**config.mk**
```make
export PLATFORM = asap7
export DESIGN_NAME = viterbi_traceback_flat
export DESIGN_NICKNAME = d
export VERILOG_FILES = /design/src/rtl/viterbi_traceback_if.sv /design/src/rtl/viterbi_traceback.sv /design/src/flat_wrapper.sv
export SDC_FILE = /design/constraint.sdc
export NUM_CORES = 1
export LEC_CHECK = 0
export BUFFER_PORTS_ARGS = -buffer_cell BUFx2_ASAP7_75t_R
export CAP_MARGIN = 20
export CELL_PAD_IN_SITES_DETAIL_PLACEMENT = 0
export CELL_PAD_IN_SITES_GLOBAL_PLACEMENT = 1
export CORE_MARGIN = 1
export CORE_UTILIZATION = 53
export CORNER = WC
export CTS_BUF_LIST = BUFx4_ASAP7_75t_R
export CTS_CLUSTER_DIAMETER = 50
export DETAILED_ROUTE_END_ITERATION = 8
export PLACE_DENSITY = 0.88
export SYNTH_ARGS = -nofsm -noshare
export SYNTH_HDL_FRONTEND = slang
export SYNTH_SLANG_ARGS = --single-unit
```
**constraint.sdc**
```tcl
# times in ps, capacitances in fF
create_clock -name i_Clock1 -period 600 [get_ports i_Clock1]
set_input_delay 120 -clock i_Clock1 [delete_from_list [all_inputs] [get_ports i_Clock1]]
set_output_delay 120 -clock i_Clock1 [all_outputs]
set_load 0.5 [all_outputs]
```
**src/rtl/viterbi_traceback_if.sv**
```systemverilog
// Traceback unit bus bundle.
// Groups the start request, the survivor-RAM read port and the decoded-bit
// output stream of the traceback unit.
//   master : the environment (issues starts, returns RAM data, consumes bits)
//   slave  : viterbi_traceback
// Signals:
//   TbStart/TbStartStage/TbStartState  start request and walk origin
//   AddressRAM/RAMEnable/RWSelect      survivor RAM read address, enable (low), R/W
//   DataRAM                            survivor RAM read data (one cycle after address)
//   DecodedBit/DecodedValid            decoded output stream, oldest bit first
//   TbBusy/TbDone                      status
interface viterbi_traceback_if;
  logic        TbStart;
  logic [5:0]  TbStartStage;
  logic [7:0]  TbStartState;
  logic [10:0] AddressRAM;
  logic        RAMEnable;
  logic        RWSelect;
  logic [7:0]  DataRAM;
  logic        DecodedBit;
  logic        DecodedValid;
  logic        TbBusy;
  logic        TbDone;

  modport master (
    output TbStart, TbStartStage, TbStartState, DataRAM,
    input  AddressRAM, RAMEnable, RWSelect, DecodedBit, DecodedValid, TbBusy, TbDone
  );

  modport slave (
    input  TbStart, TbStartStage, TbStartState, DataRAM,
    output AddressRAM, RAMEnable, RWSelect, DecodedBit, DecodedValid, TbBusy, TbDone
  );
endinterface

```
**src/rtl/viterbi_traceback.sv**
```systemverilog
// Traceback unit for a K=9 (256-state) Viterbi decoder.
// Walks the survivor RAM (2048 x 8, address {stage[5:0], state[7:3]}) backwards
// from a given stage/state for TB_LEN+DEC_LEN stages, discards the first TB_LEN
// decisions, buffers the last DEC_LEN, then emits them oldest-first.
// Ports:
//   i_Clock1  system clock, rising edge
//   i_Reset   asynchronous active-low reset
//   tb        viterbi_traceback_if.slave (start, RAM read port, bit stream, status)
// All outputs are registered and follow the FSM state of the same cycle.
module viterbi_traceback #(
  parameter int TB_LEN  = 48,
  parameter int DEC_LEN = 16
) (
  input  logic                 i_Clock1,
  input  logic                 i_Reset,
  viterbi_traceback_if.slave   tb
);

  localparam int WALK = TB_LEN + DEC_LEN;

  typedef enum logic [2:0] {S_IDLE, S_RD, S_CAP, S_OUT, S_DONE} state_e;

  state_e              r_fsm, w_nxt;
  logic [5:0]          r_stage;
  logic [7:0]          r_state;
  logic [6:0]          r_cnt;
  logic [5:0]          r_idx;
  logic [DEC_LEN-1:0]  r_buf;

  logic [10:0]         r_addr;
  logic                r_ren;
  logic                r_bit;
  logic                r_vld;
  logic                r_busy;
  logic                r_done;

  logic                w_b;
  logic [7:0]          w_pred;
  logic                w_last;
  logic                w_nbit;

  // Survivor bit selects the MSB of the predecessor state.
  assign w_b    = tb.DataRAM[r_state[2:0]];
  assign w_pred = {w_b, r_state[7:1]};
  assign w_last = (r_cnt == 7'(WALK - 1));

  assign tb.AddressRAM   = r_addr;
  assign tb.RAMEnable    = r_ren;
  assign tb.RWSelect     = 1'b1;
  assign tb.DecodedBit   = r_bit;
  assign tb.DecodedValid = r_vld;
  assign tb.TbBusy       = r_busy;
  assign tb.TbDone       = r_done;

  always_ff @(posedge i_Clock1 or negedge i_Reset) begin
    if (!i_Reset) r_fsm <= S_IDLE;
    else          r_fsm <= w_nxt;
  end

  always_comb begin
    w_nxt = r_fsm;
    case (r_fsm)
      S_IDLE:  if (tb.TbStart) w_nxt = S_RD;
      S_RD:    w_nxt = S_CAP;
      S_CAP:   w_nxt = w_last ? S_OUT : S_RD;
      S_OUT:   if (r_idx == 6'd0) w_nxt = S_DONE;
      S_DONE:  w_nxt = S_IDLE;
      default: w_nxt = S_IDLE;
    endcase
  end

  // Next bit to present while draining: buf[idx-1].
  always_comb begin
    w_nbit = 1'b0;
    for (int j = 0; j < DEC_LEN - 1; j++)
      if (r_idx == 6'(j + 1)) w_nbit = r_buf[j];
  end

  always_ff @(posedge i_Clock1 or negedge i_Reset) begin
    if (!i_Reset) begin
      r_stage <= '0;
      r_state <= '0;
      r_cnt   <= '0;
      r_idx   <= '0;
      r_buf   <= '0;
    end else begin
      case (r_fsm)
        S_IDLE: if (tb.TbStart) begin
          r_stage <= tb.TbStartStage;
          r_state <= tb.TbStartState;
          r_cnt   <= '0;
        end
        S_CAP: begin
          // Decision of this stage is state[0]; only the last DEC_LEN are kept.
          for (int j = 0; j < DEC_LEN; j++)
            if (r_cnt == 7'(TB_LEN + j)) r_buf[j] <= r_state[0];
          r_state <= w_pred;
          r_stage <= r_stage - 6'd1;
          r_cnt   <= r_cnt + 7'd1;
          if (w_last) r_idx <= 6'(DEC_LEN - 1);
        end
        S_OUT: if (r_idx != 6'd0) r_idx <= r_idx - 6'd1;
        default: ;
      endcase
    end
  end

  always_ff @(posedge i_Clock1 or negedge i_Reset) begin
    if (!i_Reset) begin
      r_addr <= '0;
      r_ren  <= 1'b1;
      r_bit  <= 1'b0;
      r_vld  <= 1'b0;
      r_busy <= 1'b0;
      r_done <= 1'b0;
    end else begin
      r_ren  <= !(w_nxt == S_RD || w_nxt == S_CAP);
      r_busy <= (w_nxt == S_RD) || (w_nxt == S_CAP) || (w_nxt == S_OUT);
      r_vld  <= (w_nxt == S_OUT);
      r_done <= (w_nxt == S_DONE);
      // Address is computed from the next stage/state so it is on the bus
      // during RD and held through CAP.
      if (r_fsm == S_IDLE && w_nxt == S_RD)
        r_addr <= {tb.TbStartStage, tb.TbStartState[7:3]};
      else if (r_fsm == S_CAP && w_nxt == S_RD)
        r_addr <= {r_stage - 6'd1, w_pred[7:3]};
      // First output is the bit captured in the final CAP, which is not yet
      // in the buffer, so it is taken straight from the state register.
      if (r_fsm == S_CAP && w_nxt == S_OUT)
        r_bit <= r_state[0];
      else if (r_fsm == S_OUT && w_nxt == S_OUT)
        r_bit <= w_nbit;
    end
  end

endmodule
```
**src/flat_wrapper.sv**
```systemverilog
// flat-port wrapper written by rule: the top's interface ports become plain ports
module viterbi_traceback_flat 
#(
  parameter int TB_LEN  = 48,
  parameter int DEC_LEN = 16
)
  (i_Clock1, i_Reset, tb_TbStart, tb_TbStartStage, tb_TbStartState, tb_DataRAM, tb_AddressRAM, tb_RAMEnable, tb_RWSelect, tb_DecodedBit, tb_DecodedValid, tb_TbBusy, tb_TbDone);
  viterbi_traceback_if tb_i ();
  input  logic i_Clock1;
  input  logic i_Reset;
  input wire logic [$bits(tb_i.TbStart)-1:0] tb_TbStart;
  input wire logic [$bits(tb_i.TbStartStage)-1:0] tb_TbStartStage;
  input wire logic [$bits(tb_i.TbStartState)-1:0] tb_TbStartState;
  input wire logic [$bits(tb_i.DataRAM)-1:0] tb_DataRAM;
  output wire logic [$bits(tb_i.AddressRAM)-1:0] tb_AddressRAM;
  output wire logic [$bits(tb_i.RAMEnable)-1:0] tb_RAMEnable;
  output wire logic [$bits(tb_i.RWSelect)-1:0] tb_RWSelect;
  output wire logic [$bits(tb_i.DecodedBit)-1:0] tb_DecodedBit;
  output wire logic [$bits(tb_i.DecodedValid)-1:0] tb_DecodedValid;
  output wire logic [$bits(tb_i.TbBusy)-1:0] tb_TbBusy;
  output wire logic [$bits(tb_i.TbDone)-1:0] tb_TbDone;
  assign tb_i.TbStart = tb_TbStart;
  assign tb_i.TbStartStage = tb_TbStartStage;
  assign tb_i.TbStartState = tb_TbStartState;
  assign tb_i.DataRAM = tb_DataRAM;
  assign tb_AddressRAM = tb_i.AddressRAM;
  assign tb_RAMEnable = tb_i.RAMEnable;
  assign tb_RWSelect = tb_i.RWSelect;
  assign tb_DecodedBit = tb_i.DecodedBit;
  assign tb_DecodedValid = tb_i.DecodedValid;
  assign tb_TbBusy = tb_i.TbBusy;
  assign tb_TbDone = tb_i.TbDone;
  viterbi_traceback #(.TB_LEN(TB_LEN), .DEC_LEN(DEC_LEN)) u_core (.i_Clock1(i_Clock1), .i_Reset(i_Reset), .tb(tb_i));
endmodule
```
**asap7_excerpts/config.mk**
```make
# Some lines of asap7/config.mk
# A value set with ?= is a default, which the design's own settings replace.
export DONT_USE_CELLS          = *x1p*_ASAP7* *xp*_ASAP7*
export DONT_USE_CELLS          += SDF* ICG*
export PLACE_DENSITY ?= 0.60
export MIN_ROUTING_LAYER       ?= M2
export MIN_CLK_ROUTING_LAYER   ?= M4
export MAX_ROUTING_LAYER       ?= M7
```
**asap7_excerpts/tech.lef**
```lef
# Some lines of asap7/lef/asap7_tech_1x_201209.lef
LAYER M1
  TYPE ROUTING ;
  DIRECTION VERTICAL ;
  PITCH 0.036 ;
  WIDTH 0.018 ;
END M1
LAYER M2
  TYPE ROUTING ;
  DIRECTION HORIZONTAL ;
  WIDTH 0.018 ;
  PITCH 0.045 0.036 ;
END M2
LAYER M3
  TYPE ROUTING ;
  DIRECTION VERTICAL ;
  PITCH 0.036 ;
  WIDTH 0.018 ;
END M3
LAYER M4
  TYPE ROUTING ;
  DIRECTION HORIZONTAL ;
  PITCH 0.048 ;
  WIDTH 0.024 ;
END M4
LAYER M5
  TYPE ROUTING ;
  DIRECTION VERTICAL ;
  PITCH 0.048 ;
  WIDTH 0.024 ;
END M5
LAYER M6
  TYPE ROUTING ;
  DIRECTION HORIZONTAL ;
  PITCH 0.064 ;
  WIDTH 0.032 ;
END M6
LAYER M7
  TYPE ROUTING ;
  DIRECTION VERTICAL ;
  PITCH 0.064 ;
  WIDTH 0.032 ;
  TYPE ROUTING ;
  DIRECTION VERTICAL ;
END M7
# Some lines of asap7/lef/asap7sc7p5t_28_R_1x_220121a.lef
SITE asap7sc7p5t
  CLASS CORE ;
  SIZE 0.054 BY 0.270 ;
END asap7sc7p5t
```
**asap7_excerpts/setRC.tcl**
```tcl
# Some lines of asap7/setRC.tcl
# kohm/um and fF/um, for estimates until the routed wires are extracted.
set_layer_rc -layer M2 -resistance 4.62311E-02 -capacitance 1.84542E-01
set_layer_rc -layer M3 -resistance 3.63251E-02 -capacitance 1.53955E-01
set_layer_rc -layer M4 -resistance 2.03083E-02 -capacitance 1.89434E-01
set_layer_rc -layer M5 -resistance 1.93005E-02 -capacitance 1.71593E-01
set_layer_rc -layer M6 -resistance 1.18619E-02 -capacitance 1.76146E-01
set_layer_rc -layer M7 -resistance 1.25311E-02 -capacitance 1.47030E-01
set_wire_rc -signal -resistance 3.23151E-02 -capacitance 1.73323E-01
set_wire_rc -clock -resistance 5.13971E-02 -capacitance 1.44549E-01
```
**asap7_excerpts/cells.lib**
```liberty
/* Excerpt of the cell library that the flow read, with its values unchanged. Cells: for some kinds
   of gate, the type with the most total area after synthesis of the first run. It also covers part
   of the worst setup path after synthesis of the first run. Delay tables are given for some arcs of
   that path, cut to the rows and columns near its slews and loads. Of an arc's conditions, only
   those that set its delay on the path are kept. All files have the units and conditions of the
   first. Other cells, attributes and tables are omitted. */
/* asap7/lib/NLDM/asap7sc7p5t_AO_RVT_SS_nldm_211120.lib.gz */
library (asap7sc7p5t_AO_RVT_SS_nldm_211120) {
  delay_model : table_lookup;
  capacitive_load_unit (1,ff);
  leakage_power_unit : "1pW";
  time_unit : "1ps";
  voltage_unit : "1V";
  nom_temperature : 100;
  nom_voltage : 0.63;
  operating_conditions (PVT_0P63V_100C) {
    process : 1;
    temperature : 100;
    voltage : 0.63;
  }
  lu_table_template (delay_template_7x7_x1) {
    variable_1 : input_net_transition;
    variable_2 : total_output_net_capacitance;
  }
  cell (AOI21x1_ASAP7_75t_R) {
    area : 0.11664;
    pin (Y) {
      direction : output;
      function : "(!A1 * !B) + (!A2 * !B)";
      timing () {
        related_pin : "B";
        timing_sense : negative_unate;
        timing_type : combinational;
        when : "(A1 * !A2)";
        cell_rise (delay_template_7x7_x1) {
          index_1 ("10, 20, 40, 80");
          index_2 ("0.36, 0.72");
          values ( \
            "14.0341, 16.4854", \
            "17.0664, 19.4792", \
            "21.4104, 24.5949", \
            "26.7855, 31.1011" \
          );
        }
      }
    }
    pin (A1) {
      direction : input;
      capacitance : 1.02945;
    }
    pin (A2) {
      direction : input;
      capacitance : 0.885352;
    }
    pin (B) {
      direction : input;
      capacitance : 1.06635;
    }
  }
}
/* asap7/lib/NLDM/asap7sc7p5t_OA_RVT_SS_nldm_211120.lib.gz */
library (asap7sc7p5t_OA_RVT_SS_nldm_211120) {
  lu_table_template (delay_template_7x7_x1) {
    variable_1 : input_net_transition;
    variable_2 : total_output_net_capacitance;
  }
  cell (OA211x2_ASAP7_75t_R) {
    area : 0.11664;
    leakage_power () {
      value : 2244.72;
    }
    pin (Y) {
      direction : output;
      function : "(A1 * B * C) + (A2 * B * C)";
      timing () {
        related_pin : "C";
        timing_sense : positive_unate;
        timing_type : combinational;
        when : "(A1 * A2 * B)";
        cell_fall (delay_template_7x7_x1) {
          index_1 ("10, 20");
          index_2 ("1.44, 2.88, 5.76");
          values ( \
            "56.8892, 63.1709, 73.0247", \
            "60.2558, 66.5479, 76.3532" \
          );
        }
      }
    }
    pin (A1) {
      direction : input;
      capacitance : 0.452518;
    }
    pin (A2) {
      direction : input;
      capacitance : 0.481403;
    }
    pin (B) {
      direction : input;
      capacitance : 0.364942;
    }
    pin (C) {
      direction : input;
      capacitance : 0.375156;
    }
  }
}
/* asap7/lib/NLDM/asap7sc7p5t_SEQ_RVT_SS_nldm_220123.lib */
library (asap7sc7p5t_SEQ_RVT_SS_nldm_220123) {
  cell (DFFASRHQNx1_ASAP7_75t_R) {
    area : 0.37908;
    leakage_power () {
      value : 4004.39;
    }
    pin (QN) {
      direction : output;
      function : "IQN";
    }
    pin (CLK) {
      direction : input;
      capacitance : 0.433982;
    }
    pin (D) {
      direction : input;
      capacitance : 0.527811;
    }
    pin (RESETN) {
      direction : input;
      capacitance : 0.704025;
    }
    pin (SETN) {
      direction : input;
      capacitance : 1.02641;
    }
    ff (IQN,IQNN) {
      clear : "!SETN";
      clocked_on : "CLK";
      next_state : "!D";
      preset : "!RESETN";
    }
  }
}
/* asap7/lib/NLDM/asap7sc7p5t_SIMPLE_RVT_SS_nldm_211120.lib.gz */
library (asap7sc7p5t_SIMPLE_RVT_SS_nldm_211120) {
  lu_table_template (delay_template_7x7_x1) {
    variable_1 : input_net_transition;
    variable_2 : total_output_net_capacitance;
  }
  cell (AND3x1_ASAP7_75t_R) {
    area : 0.08748;
    leakage_power () {
      value : 1507.8;
    }
    pin (Y) {
      direction : output;
      function : "(A * B * C)";
    }
    pin (A) {
      direction : input;
      capacitance : 0.548668;
    }
    pin (B) {
      direction : input;
      capacitance : 0.511133;
    }
    pin (C) {
      direction : input;
      capacitance : 0.510343;
    }
  }
  cell (NAND2x2_ASAP7_75t_R) {
    area : 0.1458;
    pin (Y) {
      direction : output;
      function : "(!A) + (!B)";
      timing () {
        related_pin : "B";
        timing_sense : negative_unate;
        timing_type : combinational;
        cell_rise (delay_template_7x7_x1) {
          index_1 ("40, 80");
          index_2 ("2.88, 5.76");
          values ( \
            "29.5775, 39.4848", \
            "39.5017, 52.8463" \
          );
        }
      }
    }
    pin (A) {
      direction : input;
      capacitance : 1.79122;
    }
    pin (B) {
      direction : input;
      capacitance : 1.91095;
    }
  }
  cell (NOR2x2_ASAP7_75t_R) {
    area : 0.1458;
    pin (Y) {
      direction : output;
      function : "(!A * !B)";
      timing () {
        related_pin : "B";
        timing_sense : negative_unate;
        timing_type : combinational;
        cell_fall (delay_template_7x7_x1) {
          index_1 ("40, 80");
          index_2 ("1.44, 2.88, 5.76");
          values ( \
            "20.764, 25.9905, 34.0992", \
            "28.0662, 35.3628, 46.5631" \
          );
        }
      }
    }
    pin (A) {
      direction : input;
      capacitance : 1.81013;
    }
    pin (B) {
      direction : input;
      capacitance : 1.92722;
    }
  }
  cell (OR2x2_ASAP7_75t_R) {
    area : 0.08748;
    pin (Y) {
      direction : output;
      function : "(A) + (B)";
      timing () {
        related_pin : "A";
        timing_sense : positive_unate;
        timing_type : combinational;
        cell_fall (delay_template_7x7_x1) {
          index_1 ("20, 40, 80, 160");
          index_2 ("1.44, 2.88");
          values ( \
            "39.4118, 44.6492", \
            "44.2834, 49.4875", \
            "52.104, 57.5934", \
            "62.4248, 68.1651" \
          );
        }
      }
    }
    pin (A) {
      direction : input;
      capacitance : 0.473034;
    }
    pin (B) {
      direction : input;
      capacitance : 0.486821;
    }
  }
}
```
* After elaboration in Yosys (flattened, before gate mapping)
Cells that the tools add are included.
** Storage, ports and cells
- Bits in registers :: 61
- Input port bits :: 25
- Output and inout bits :: 17
- Word-level logic and storage cells :: 136
** Cells by class
- Add/subtract/negate cells :: 3
- $lt $le $gt $ge :: 1
- Eq/ne operators :: 41
- Mux-type cells :: 34
- Reduce and logical (&&, ||, !) cells :: 31
** Operators with widths (number)
- 7-bit by 6-bit equality test with 1-bit output, second input constant :: 16
- 6-bit by 4-bit equality test with 1-bit output, second input constant :: 8
- 2-bit AND reduction :: 16
- 6-bit by 3-bit equality test with 1-bit output, second input constant :: 4
- 6-bit case mux with 2 select lines :: 2
- 11-bit 2-to-1 mux :: 2
- 1-bit 2-to-1 mux :: 18
- 6-bit 2-to-1 mux :: 3
- 8-bit case mux with 2 select lines :: 1
- 7-bit case mux with 2 select lines :: 1
- 3-bit by 2-bit equality test with 1-bit output, second input constant :: 4
- 6-bit by 2-bit equality test with 1-bit output, second input constant :: 2
- 3-bit case mux with 4 select lines :: 1
- 6-bit by 1-bit subtractor with 6-bit output, second input constant :: 2
- 8-bit 2-to-1 mux :: 1
- 2-bit nonzero test :: 4
- 7-bit by 1-bit adder with 7-bit output, second input constant :: 1
- 7-bit 2-to-1 mux :: 1
- 3-bit by 1-bit equality test with 1-bit output, second input constant :: 2
- 6-bit by 1-bit equality test with 1-bit output, second input constant :: 1
- 6-bit logical NOT :: 1
- 3-bit 2-to-1 mux :: 2
- 6-bit nonzero test :: 1
- 1-bit logical AND :: 4
- other kinds (10) :: 12

* Longest topological paths before layout
Gate-level depths: netlist of the first run.
- Depth after elaboration :: 18
- Depth in mapped cells :: 8
- Gate-level depth less buffers :: 6

* Worst setup path after synthesis of the first run
No wires, ideal clock.
- Path kind :: register to register
- From :: register u_core.tb.TbDone (netlist name)
- To :: register u_core.r_addr[6] (netlist: u_core.tb.AddressRAM[6])
- Setup time :: 37.1 ps
- Data arrival time :: 380.6 ps
- Required time :: 562.9 ps
- Setup slack :: 182.2 ps
- Cell stages (with the launch flop) :: 8
- Path buffers :: 1
- Clock period less this slack :: 417.8 ps
- Path through :: DFFASRHQNx1 > NAND2x2 > NOR2x2 > OR2x2 > BUFx3 > AND2x4 > OA211x2 > AOI21x1
** RTL lines
- to (signal assigned) :: RTL line viterbi_traceback.sv:124 : r_addr <= {tb.TbStartStage, tb.TbStartState[7:3]};
- to (signal assigned) :: RTL line viterbi_traceback.sv:126 : r_addr <= {r_stage - 6'd1, w_pred[7:3]};
- to (decl) :: RTL line viterbi_traceback.sv:30 : logic [10:0] r_addr;

* Worst setup path in the final report of the first run
- From :: register u_core.r_fsm[1]
- To :: register u_core.r_idx[2]
** Between the ends
- Longest elaborated chain between the ends :: 3
- Elaborated cells between the ends (all ways) :: 7
- Classes of those cells :: eq/ne: 4; mux: 1; reduce/logical: 2
** RTL lines
- from (decl) :: RTL line viterbi_traceback.sv:23 : state_e r_fsm, w_nxt;
- from (signal assigned) :: RTL line viterbi_traceback.sv:57 : else r_fsm <= w_nxt;
- 3-bit by 2-bit equality test with 1-bit output :: RTL line viterbi_traceback.sv:87 : case (r_fsm)
- 2-bit by 1-bit != test with 1-bit output (no source line) or 2-bit nonzero test (tied branches)
- 3-bit AND reduction (no source line)
- to (signal assigned) :: RTL line viterbi_traceback.sv:100 : if (w_last) r_idx <= 6'(DEC_LEN - 1);
- to (signal assigned) :: RTL line viterbi_traceback.sv:102 : S_OUT: if (r_idx != 6'd0) r_idx <= r_idx - 6'd1;
- to (decl) :: RTL line viterbi_traceback.sv:27 : logic [5:0] r_idx;
Parallel ways exist; a longest one is shown, timed or not.
A chain may end at the register's enable or synchronous reset.

* The excerpt's cells in the synthesized netlist of the first run
** Cells by type
- DFFASRHQNx1 :: number 60, area of all instances 22.745 um2
- AND3x1 :: number 28, area of all instances 2.449 um2
- OA211x2 :: number 21, area of all instances 2.449 um2
- AOI21x1 :: number 10, area of all instances 1.166 um2
- OR2x2 :: number 8, area of all instances 0.700 um2
- NAND2x2 :: number 4, area of all instances 0.583 um2
- NOR2x2 :: number 3, area of all instances 0.437 um2
- types not in the excerpt (30) :: number 234, area of all instances 21.258 um2
- all cells :: number 368, area of all instances 51.788 um2

* Worst setup path after synthesis of the first run, arc by arc
No wires, ideal clock.
** Start of the path
- Path kind :: register to register
- Clock arrival at the launching flip-flop :: 0.0 ps
** Arcs
- DFFASRHQNx1 :: arc CLK->QN, edge in and out rise->fall, slew at the input 0.0 ps, load capacitance 4.51 fF, cell delay 113.7 ps
- NAND2x2 :: arc B->Y, edge in and out fall->rise, slew at the input 75.4 ps, load capacitance 3.44 fF, cell delay 40.9 ps
- NOR2x2 :: arc B->Y, edge in and out rise->fall, slew at the input 48.5 ps, load capacitance 4.77 fF, cell delay 33.7 ps
- OR2x2 :: arc A->Y, edge in and out fall->fall, slew at the input 45.8 ps, load capacitance 0.59 fF, cell delay 42.3 ps
- BUFx3 :: arc A->Y, edge in and out fall->fall, slew at the input 13.9 ps, load capacitance 5.83 fF, cell delay 37.0 ps
- AND2x4 :: arc A->Y, edge in and out fall->fall, slew at the input 26.6 ps, load capacitance 3.27 fF, cell delay 36.9 ps
- OA211x2 :: arc C->Y, edge in and out fall->fall, slew at the input 16.1 ps, load capacitance 1.06 fF, cell delay 57.3 ps
- AOI21x1 :: arc B->Y, edge in and out fall->rise, slew at the input 22.6 ps, load capacitance 0.53 fF, cell delay 18.8 ps
** At the end point
- Data arrival time :: 380.6 ps
- Required time :: 562.9 ps
- Setup slack :: 182.2 ps

==> results of run 1 <==
-- power breakdown --
group | internal, mW | switching [mW]
Sequential | 0.109 | 0.0251
Combinational | 0.0765 | 0.0697
Clock | 0.0259 | 0.0340
-- flip-flops by register name, summed over array words and instances, names as in the netlist --
name and count:
u_core.r_buf 15, u_core.r_cnt 7, u_core.r_fsm 2, u_core.r_idx 6, u_core.r_stage 6, u_core.r_state 8, u_core.tb.AddressRAM 11, u_core.tb.DecodedBit 1
u_core.tb.DecodedValid 1, u_core.tb.RAMEnable 1, u_core.tb.TbBusy 1, u_core.tb.TbDone 1
-- per-layer routing --
metal,vias up,wire (um),GRT usage,part of all wire
M6,0,0,0,0
M7,-,0,0,0
M4,42,86,0.0191,0.088
M3,215,493,0.179,0.50
M1,1395,-,-,-
M2,2058,366,0.212,0.37
M5,0,36,0.0288,0.037
-- metrics by stage --
stage / instances / area [um2]
after floorplan: 428 / 54.4
after global placement: 525 / 57.9
after detailed placement: 525 / 57.9
after CTS: 541 / 59.3
after global routing: 541 / 59.3
final: 541 / 59.3
-- kinds of logic after synthesis --
logic type | after synthesis | synth area share
compound gates | 104 | 0.225
other cells | 1 | 0.000845
simple gates | 124 | 0.229
flops | 60 | 0.439
xor+xnor | 8 | 0.0253
buf+inv | 71 | 0.0811
-- worst min path at each step --
| stage | from | cells after the start | slack, ps | endpoint |
|---|---|---|---|---|
| finish | i_Reset | 1 | 60 | u_core.r_buf[8]$_DFFE_PN0P_ |
| global route | tb_TbStartState[2] | 2 | 66 | u_core.r_state[2]$_DFFE_PN0P_ |
| CTS | tb_TbStartState[7] | 2 | 69 | u_core.r_state[7]$_DFFE_PN0P_ |
| detailed placement | u_core.tb.AddressRAM[1]$_DFFE_PN0P_ | 1 | 85 | u_core.tb.AddressRAM[1]$_DFFE_PN0P_ |
| global placement | u_core.tb.AddressRAM[9]$_DFFE_PN0P_ | 1 | 84 | u_core.tb.AddressRAM[9]$_DFFE_PN0P_ |
| floorplan | i_Reset | 0 | 77 | u_core.tb.RAMEnable$_DFF_PN1_ |
-- critical path: stages, from the launching register on --
cell	delay [ps]
DFFASRHQNx1	133
INVx2	46
AND3x2	67
AO32x1	83
AND3x1	56
XNOR2x1	24
NAND2x2	20
-- area by class of cell --
cell class	count	area [um2]	share of cell area
clock buffer	10	1.02	0.0172
clock inverter	6	0.394	0.00663
inverter	49	2.17	0.0366
multi-input combinational	236	24.8	0.418
sequential	60	22.7	0.383
tap	72	2.10	0.0354
tie	61	2.67	0.0450
timing repair buffer	47	3.44	0.0580
-- Yosys cell counts, drive strengths merged, types with 4 or more instances --
| cell | n | area share |
|---|---|---|
| NOR2 | 21 | 0.039 |
| OAI21 | 7 | 0.016 |
| OR3 | 12 | 0.020 |
| NAND2 | 29 | 0.053 |
| OR2 | 8 | 0.014 |
| BUF | 22 | 0.039 |
| OA211 | 21 | 0.047 |
| AND5 | 4 | 0.0090 |
| OA21 | 22 | 0.043 |
| DFFASRHQN | 60 | 0.44 |
| AO32 | 8 | 0.018 |
| AND3 | 31 | 0.057 |
| AND2 | 14 | 0.025 |
| XNOR2 | 6 | 0.019 |
| AO222 | 7 | 0.024 |
| AOI21 | 10 | 0.023 |
| INV | 49 | 0.042 |
| AO21 | 27 | 0.047 |
==> flow_summary.toml, run 1 <==
[detailed_routing]
num_vias = 3710
drt_iter0_drc = 151
drc = 0
routedWlPerCell_um = 1.82
totalWireLength_um = 982
first_pass_iters = 3
postRouteAntennaNets = 0
vias_per_cell = 6.86

[clock_network]
clock-sinks = 60
clk_latency_ps = 89
root_buffer = "BUFx4"
clockBufferDepth = 2
cts_resized = 0
postCtsSetupBuffers = 0
cts_buffers = 9
path_clk_slew_ps = 32
holdBufCountCts = 0
cts_tree = "done"
h-tree-depth = 3

[timing]
finalMaxSlewViolations = 0
rsz0062_at_grt = "no"
fin_skew_ps = 6.40
tightest_slew_ps = 258
max_freq_mhz = 2180
fin_crit_sh = 0.765
setup_viol = 0
finalCriticalPeriod_ps = 459
relSlewSlack = 0.195
finalSetupTns_ps = 0
layout_setup_ws_ps = 141
hold_ws_ps = 60.4
hold_violations = 0

[logic_synthesis]
synthArstFlopShare = 1.00
synth_seq_cells = 60
synth_area_um2 = 51.8
synth_ff_type = "DFFASRHQNx1"
seq_area_frac_synth = 0.439
yosysWarnings = 1
syn_inst = 368
syn_avg_cell_area_um2 = 0.141
synth_cell_type_count = 37

[global_route]
grt_max_degree = 53
global_route.overflow_total = 0
track_usage = 0.0894
grt_pass1_vias = 3436
grt_pass1_wl_um = 1610

[floorplanning]
num_rows = 36
fp.dieW_um = 11.9
core_area_um2 = 95.5
die_h_um = 11.9
pin_count = 42
die_area_um2 = 141
initial_core_util = 0.542

[cells_and_area]
final_cell_mix = "TIEHIx1 (61), DFFASRHQNx1 (60), INVx1 (47)"
syn_to_final_growth_pct = 14.6
final_common_cell = "TIEHIx1"
fin_util = 0.621
fillCellCount = 571
nets = 489
num_antenna_cells = 0
layout-drive-gt1-share = 0.341

[status]
outcome = "complete, no violations"

[placement]
io_buffers = 40
gp_congestion = 0.545
pre_cts_ws_ps = 149
dp_hpwl_um = 732

[setup_path]
cp-end-kind = "flip-flop"
worstPathArrival_ps = 520
cp_max_fo = 8
rr_worst_depth = 6
r2r_start = "u_core.r_fsm[1]$_DFF_PN0_"
crit_type = "flip-flop to flip-flop"
regToRegEndpoint = "u_core.r_idx[2]$_DFFE_PN0P_"
r2r_slack_ps = 141
critPathLaunchType = "flip-flop"
cp-startpoint = "u_core.r_fsm[1]$_DFF_PN0_"
crit_required_ps = 661
crit_end = "u_core.r_idx[2]$_DFFE_PN0P_"

[power]
ir_drop_v = 0.00242
p_total_mw = 0.341
p_per_area_nw_per_um2 = 5750
p_leak_nw = 590

[hold_path]
holdCritPathClass = "input pin to async pin"

[flow_run]
cap_viol_max_count = 0
(Power assumes the default switching activity.)
==> run 2, diff against run 1 <==
ABC_AREA = 1   (was unset)
CORE_UTILIZATION = 49   (was 53)
PLACE_DENSITY = 0.83   (was 0.88)
clock period = 430 ps   (was 600 ps; I/O delays follow)
==> flow_summary.toml, run 2 <==
[flow_run]
cap_viol_max_count = 0

[logic_synthesis]
synth_ff_type = "DFFASRHQNx1"
yosys.area.top_type = "DFFASRHQNx1"
synthArstFlopShare = 1.00
seq_area_frac_synth = 0.436
syn_inst = 388
synth_area_leaders = "DFFASRHQNx1 (44%), OAI21x1 (6.5%), INVx1 (5.7%), NOR2x1 (5.5%), NAND2x1 (5.2%)"
synth_commonest_cells = "INVx1 (68), DFFASRHQNx1 (60), NOR2x1 (33)"
synth_cell_type_count = 34
netlist.area_leader.share = 0.436
synth_seq_cells = 60
synth_area_um2 = 52.2
yosysWarnings = 1
yosysMostFrequentCell = "INVx1"
syn_avg_cell_area_um2 = 0.135

[clock_network]
cts_buffers = 9
root_buffer = "BUFx4"
clock-sinks = 60
h-tree-depth = 3
path_clk_slew_ps = 32
clockBufferDepth = 2
clk_latency_ps = 90
holdBufCountCts = 0
cts_tree = "done"

[setup_path]
critPathLaunchType = "flip-flop"
crit_type = "flip-flop to flip-flop"
worstPathArrival_ps = 478
crit_path_max_incr_delay_ps = 117
cp-end-kind = "flip-flop"
path_cells = "BUFx2, AO21x1, INVx1, AND4x1, NAND2x1, AOI21x1, OA21x2"
crit_required_ps = 491
slowest_stage = "DFFASRHQNx1"
cp_max_fo = 4

[timing]
finalMaxSlewViolations = 0
finalCriticalPeriod_ps = 417
rsz0062_at_grt = "no"
relSlewSlack = 0.506
finalSetupTns_ps = 0
hold_ws_ps = 8.34
fin_skew_ps = 5.45
layout_setup_ws_ps = 13.3
max_freq_mhz = 2400
tightest_slew_ps = 158
fin_crit_sh = 0.969
hold_violations = 0
setup_viol = 0

[hold_path]
holdCritPathClass = "input pin to async pin"

[global_route]
track_usage = 0.0813
grt_max_degree = 32
grt_pass1_wl_um = 1570
grt_pass1_vias = 3333
global_route.overflow_total = 0

[power]
p_switching_mw = 0.106
pwr-share-seq = 0.423
p_leak_nw = 662
p_clk_frac = 0.263
swShare = 0.336
p_per_area_nw_per_um2 = 5110
ir_drop_v = 0.00288
p_total_mw = 0.317
p_int_mw = 0.210
combPwrFrac = 0.314

[floorplanning]
core_area_um2 = 102
die_h_um = 12.3
die_area_um2 = 152
num_rows = 37
fp.dieW_um = 12.3
pin_count = 42
initial_core_util = 0.509

[placement]
gp_congestion = 0.553
pre_cts_ws_ps = 13.3
io_buffers = 40
dpl-instance-area_um2 = 60.3
dp_hpwl_um = 737

[detailed_routing]
vias_per_cell = 6.26
drc = 0
routedWlPerCell_um = 1.63
totalWireLength_um = 954
num_vias = 3668
postRouteAntennaNets = 0
drt_iter0_drc = 84
first_pass_iters = 4

[cells_and_area]
nets = 532
final_cell_mix = "INVx1 (67), TIEHIx1 (61), BUFx2 (60), DFFASRHQNx1 (60), NOR2x1 (33)"
final_common_cell = "INVx1"
num_antenna_cells = 0
largest-register = "u_core.r_buf"
design_area_um2 = 62.0
largest_register_ffs = 15
layout-drive-gt1-share = 0.270
syn_to_final_growth_pct = 18.7

[status]
outcome = "complete, no violations"
[run 2: worst paths after layout]
| path | start | end | slack, ps | depth (start not counted) |
|---|---|---|---|---|
| max | u_core.r_fsm[1]$_DFF_PN0_ | u_core.r_cnt[6]$_DFFE_PN0P_ | 13 | 7 |
| min | i_Reset | u_core.r_state[2]$_DFFE_PN0P_ | 8 | 1 |
| max reg2reg | u_core.r_fsm[1]$_DFF_PN0_ | u_core.r_cnt[6]$_DFFE_PN0P_ | 13 | 7 |
| min reg2reg | u_core.r_idx[5]$_DFFE_PN0P_ | u_core.r_idx[5]$_DFFE_PN0P_ | 94 | 1 |
| max in group asynchronous | i_Reset | u_core.r_buf[5]$_DFFE_PN0P_ | 304 | 2 |
| min in group i_Clock1 | tb_TbStartState[0] | u_core.r_state[0]$_DFFE_PN0P_ | 28 | 2 |
[run 2: per-stage QoR]
step | cells | util
global route | 586 | 0.604
finish | 586 | 0.604
detailed placement | 568 | 0.589
CTS | 584 | 0.603
global placement | 568 | 0.589
floorplan | 448 | -
[run 2: area by class of cell]
class / count / area (um2)
Multi-Input combinational cell: 238 / 24.7
Clock buffer: 9 / 0.919
Inverter: 70 / 3.11
Sequential cell: 60 / 22.7
Clock inverter: 7 / 0.510
Fill cell: 582 / 40.5
Tap cell: 74 / 2.16
Timing Repair Buffer: 67 / 5.19
Tie cell: 61 / 2.67
[run 2: routing by layer]
layer | vias up | wire (um) | part of all wire | GRT usage
M7 | - | 0 | 0 | 0
M6 | 0 | 0 | 0 | 0
M5 | 0 | 28 | 0.029 | 0.0268
M4 | 30 | 99 | 0.10 | 0.0254
M3 | 180 | 437 | 0.46 | 0.147
M2 | 2008 | 389 | 0.41 | 0.204
M1 | 1450 | - | - | -
[run 2: timing repair]
item                                    CTS  global route
gates resized for setup                   0             1
setup buffers                             0             2
endpoints found under the setup margin    0            10
[run 2: cells by family after synthesis]
| family | share of synthesized area |
|---|---|
| AOI/OAI and AO/OA | 0.232 |
| xor gates and xnor gates | 0.0184 |
| buffers and inverters | 0.0916 |
| DFF | 0.436 |
| other | 0.000838 |
| and+or+nand+nor | 0.221 |
[run 2: power groups by stage]
| stage | clock, mW | combinational [mW] | sequential [mW] |
|---|---|---|---|
| after global routing | 0.0896 | 0.106 | 0.135 |
| after detailed placement | 0 | 0.100 | 0.137 |
| after global placement | 0 | 0.0990 | 0.136 |
| after CTS | 0.0844 | 0.100 | 0.134 |
| after floorplan | 0 | 0.0777 | 0.135 |
| final | 0.0834 | 0.0994 | 0.134 |
[run 2: worst max-delay path: cells and delay by family, from the launching register on]
family / cells / cell delay, ps
buf+inv: 2 / 81
compound gates: 3 / 92
simple gates: 2 / 97
flops: 1 / 117
==> run 3, diff against run 2 <==
ABC_CLOCK_PERIOD_IN_PS = 430   (was unset)
GPL_TIMING_DRIVEN = 0   (was unset)
==> flow_summary.toml, run 3 (synthesis results as in run 2) <==
[power]
p_per_area_nw_per_um2 = 4930
p_leak_nw = 746
ir_drop_v = 0.00294

[global_route]
grt_max_degree = 26
global_route.overflow_total = 0
grt_pass1_vias = 3485
grt_pass1_wl_um = 1630
track_usage = 0.0839

[timing]
fin_skew_ps = 5.78
relSlewSlack = 0.703
tightest_slew_ps = 95.0
hold_ws_ps = 19.1
max_freq_mhz = 2370
rsz0062_at_grt = "yes"
finalMaxSlewViolations = 0
fin_crit_sh = 0.980
setup_viol = 0
finalCriticalPeriod_ps = 421
hold_violations = 0

[placement]
place_inst = 564
io_buffers = 40
dp_hpwl_um = 756
gp_congestion = 0.543

[detailed_routing]
vias_per_cell = 6.18
drt_iter0_drc = 61
postRouteAntennaNets = 0
first_pass_iters = 4
totalWireLength_um = 1010
num_vias = 3763
drc = 0
routedWlPerCell_um = 1.66

[clock_network]
clock-sinks = 60
clk_latency_ps = 88
path_clk_slew_ps = 30
cts_buffers = 9
cts_tree = "done"
root_buffer = "BUFx4"
clockBufferDepth = 2
h-tree-depth = 3

[cells_and_area]
final_cell_mix = "BUFx2 (76), INVx1 (65), TIEHIx1 (61)"
nets = 556
final_cells = 609
largest_register_ffs = 15
largest-register = "u_core.r_buf"
final_common_cell = "BUFx2"
num_antenna_cells = 0
layout-drive-gt1-share = 0.320
syn_to_final_growth_pct = 24.2

[setup_path]
cp_max_fo = 4
critPathLaunchType = "flip-flop"
cp-end-kind = "flip-flop"
crit_type = "flip-flop to flip-flop"
worstPathArrival_ps = 477
crit_required_ps = 486

[hold_path]
holdCritPathClass = "input pin to async pin"

[floorplanning]
num_rows = 37
pin_count = 42
fp.dieW_um = 12.3
initial_core_util = 0.509
die_h_um = 12.3
die_area_um2 = 152
core_area_um2 = 102

[status]
outcome = "complete, no violations"

[flow_run]
cap_viol_max_count = 0
[run 3: cell count changes in the layout (fill, tap and decap cells not counted), sizes merged]
cell,change
BUF,+26
INV,-3
[run 3: where the power goes]
part | internal [mW] | switching [mW]
clock | 0.0379 | 0.0446
sequential | 0.124 | 0.00981
combinational | 0.0533 | 0.0491
total | 0.215 | 0.104
[run 3: worst max-delay path, cell delays in order, from the launching register on]
cell	delay, ps
DFFASRHQNx1	108
BUFx3	41
INVx1	12
AND3x2	46
OA21x2	49
NOR2x2	28
BUFx3	35
AO21x2	46
AOI22x1	22
[run 3: per-layer routing]
| layer | vias to the layer above | routed length [um] | GRT usage |
|---|---|---|---|
| M4 | 31 | 75 | 0.0180 |
| M3 | 159 | 476 | 0.156 |
| M6 | 0 | 0 | 0 |
| M7 | - | 0 | 0 |
| M2 | 2076 | 431 | 0.210 |
| M5 | 0 | 29 | 0.0312 |
| M1 | 1497 | - | - |
[run 3: path summary, 6_finish.rpt]
path / end / cells after the start / from / slack (ps)
min in group i_Clock1: u_core.r_state[0]$_DFFE_PN0P_ / 2 / tb_TbStartState[0] / 31
max in group asynchronous: u_core.tb.RAMEnable$_DFF_PN1_ / 3 / i_Reset / 299
hold reg to reg: u_core.tb.AddressRAM[6]$_DFFE_PN0P_ / 3 / u_core.tb.AddressRAM[6]$_DFFE_PN0P_ / 93
setup / recovery: u_core.r_idx[1]$_DFFE_PN0P_ / 8 / u_core.r_fsm[0]$_DFF_PN0_ / 9
setup reg to reg: u_core.r_idx[1]$_DFFE_PN0P_ / 8 / u_core.r_fsm[0]$_DFF_PN0_ / 9
hold / removal: u_core.r_state[2]$_DFFE_PN0P_ / 2 / i_Reset / 19
[run 3: timing repair]
item	in CTS	in global routing
cloned	1	1
hold buffers	1	0
resized for setup	11	13
endpoints found under the setup margin	19	17
pin swaps	4	6
hold endpoints to repair	14	0
setup buffers	13	14
[run 3: final cells by class]
| cell class | count | area (um2) |
|---|---|---|
| Fill cell | 601 | 37.6 |
| Multi-Input combinational cell | 238 | 25.1 |
| Sequential cell | 60 | 22.7 |
| Timing Repair Buffer | 72 | 5.88 |
| Inverter | 70 | 3.15 |
| Tie cell | 61 | 2.67 |
| Tap cell | 74 | 2.16 |
| Buffer | 19 | 1.79 |
| Clock buffer | 11 | 1.12 |
| Clock inverter | 4 | 0.248 |
[run 3: metrics by stage]
stage,power (mW),setup TNS [ps],utilization,area (um2),worst slack [ps]
after floorplan,0.213,0,-,54.9,1.25
after global placement,0.237,-642,0.585,59.9,-54.8
after detailed placement,0.239,-653,0.591,60.5,-57.9
after CTS,0.321,-2.47,0.618,63.3,-2.47
after global routing,0.332,-16.8,0.633,64.9,-3.27
final,0.320,0,0.633,64.9,8.55
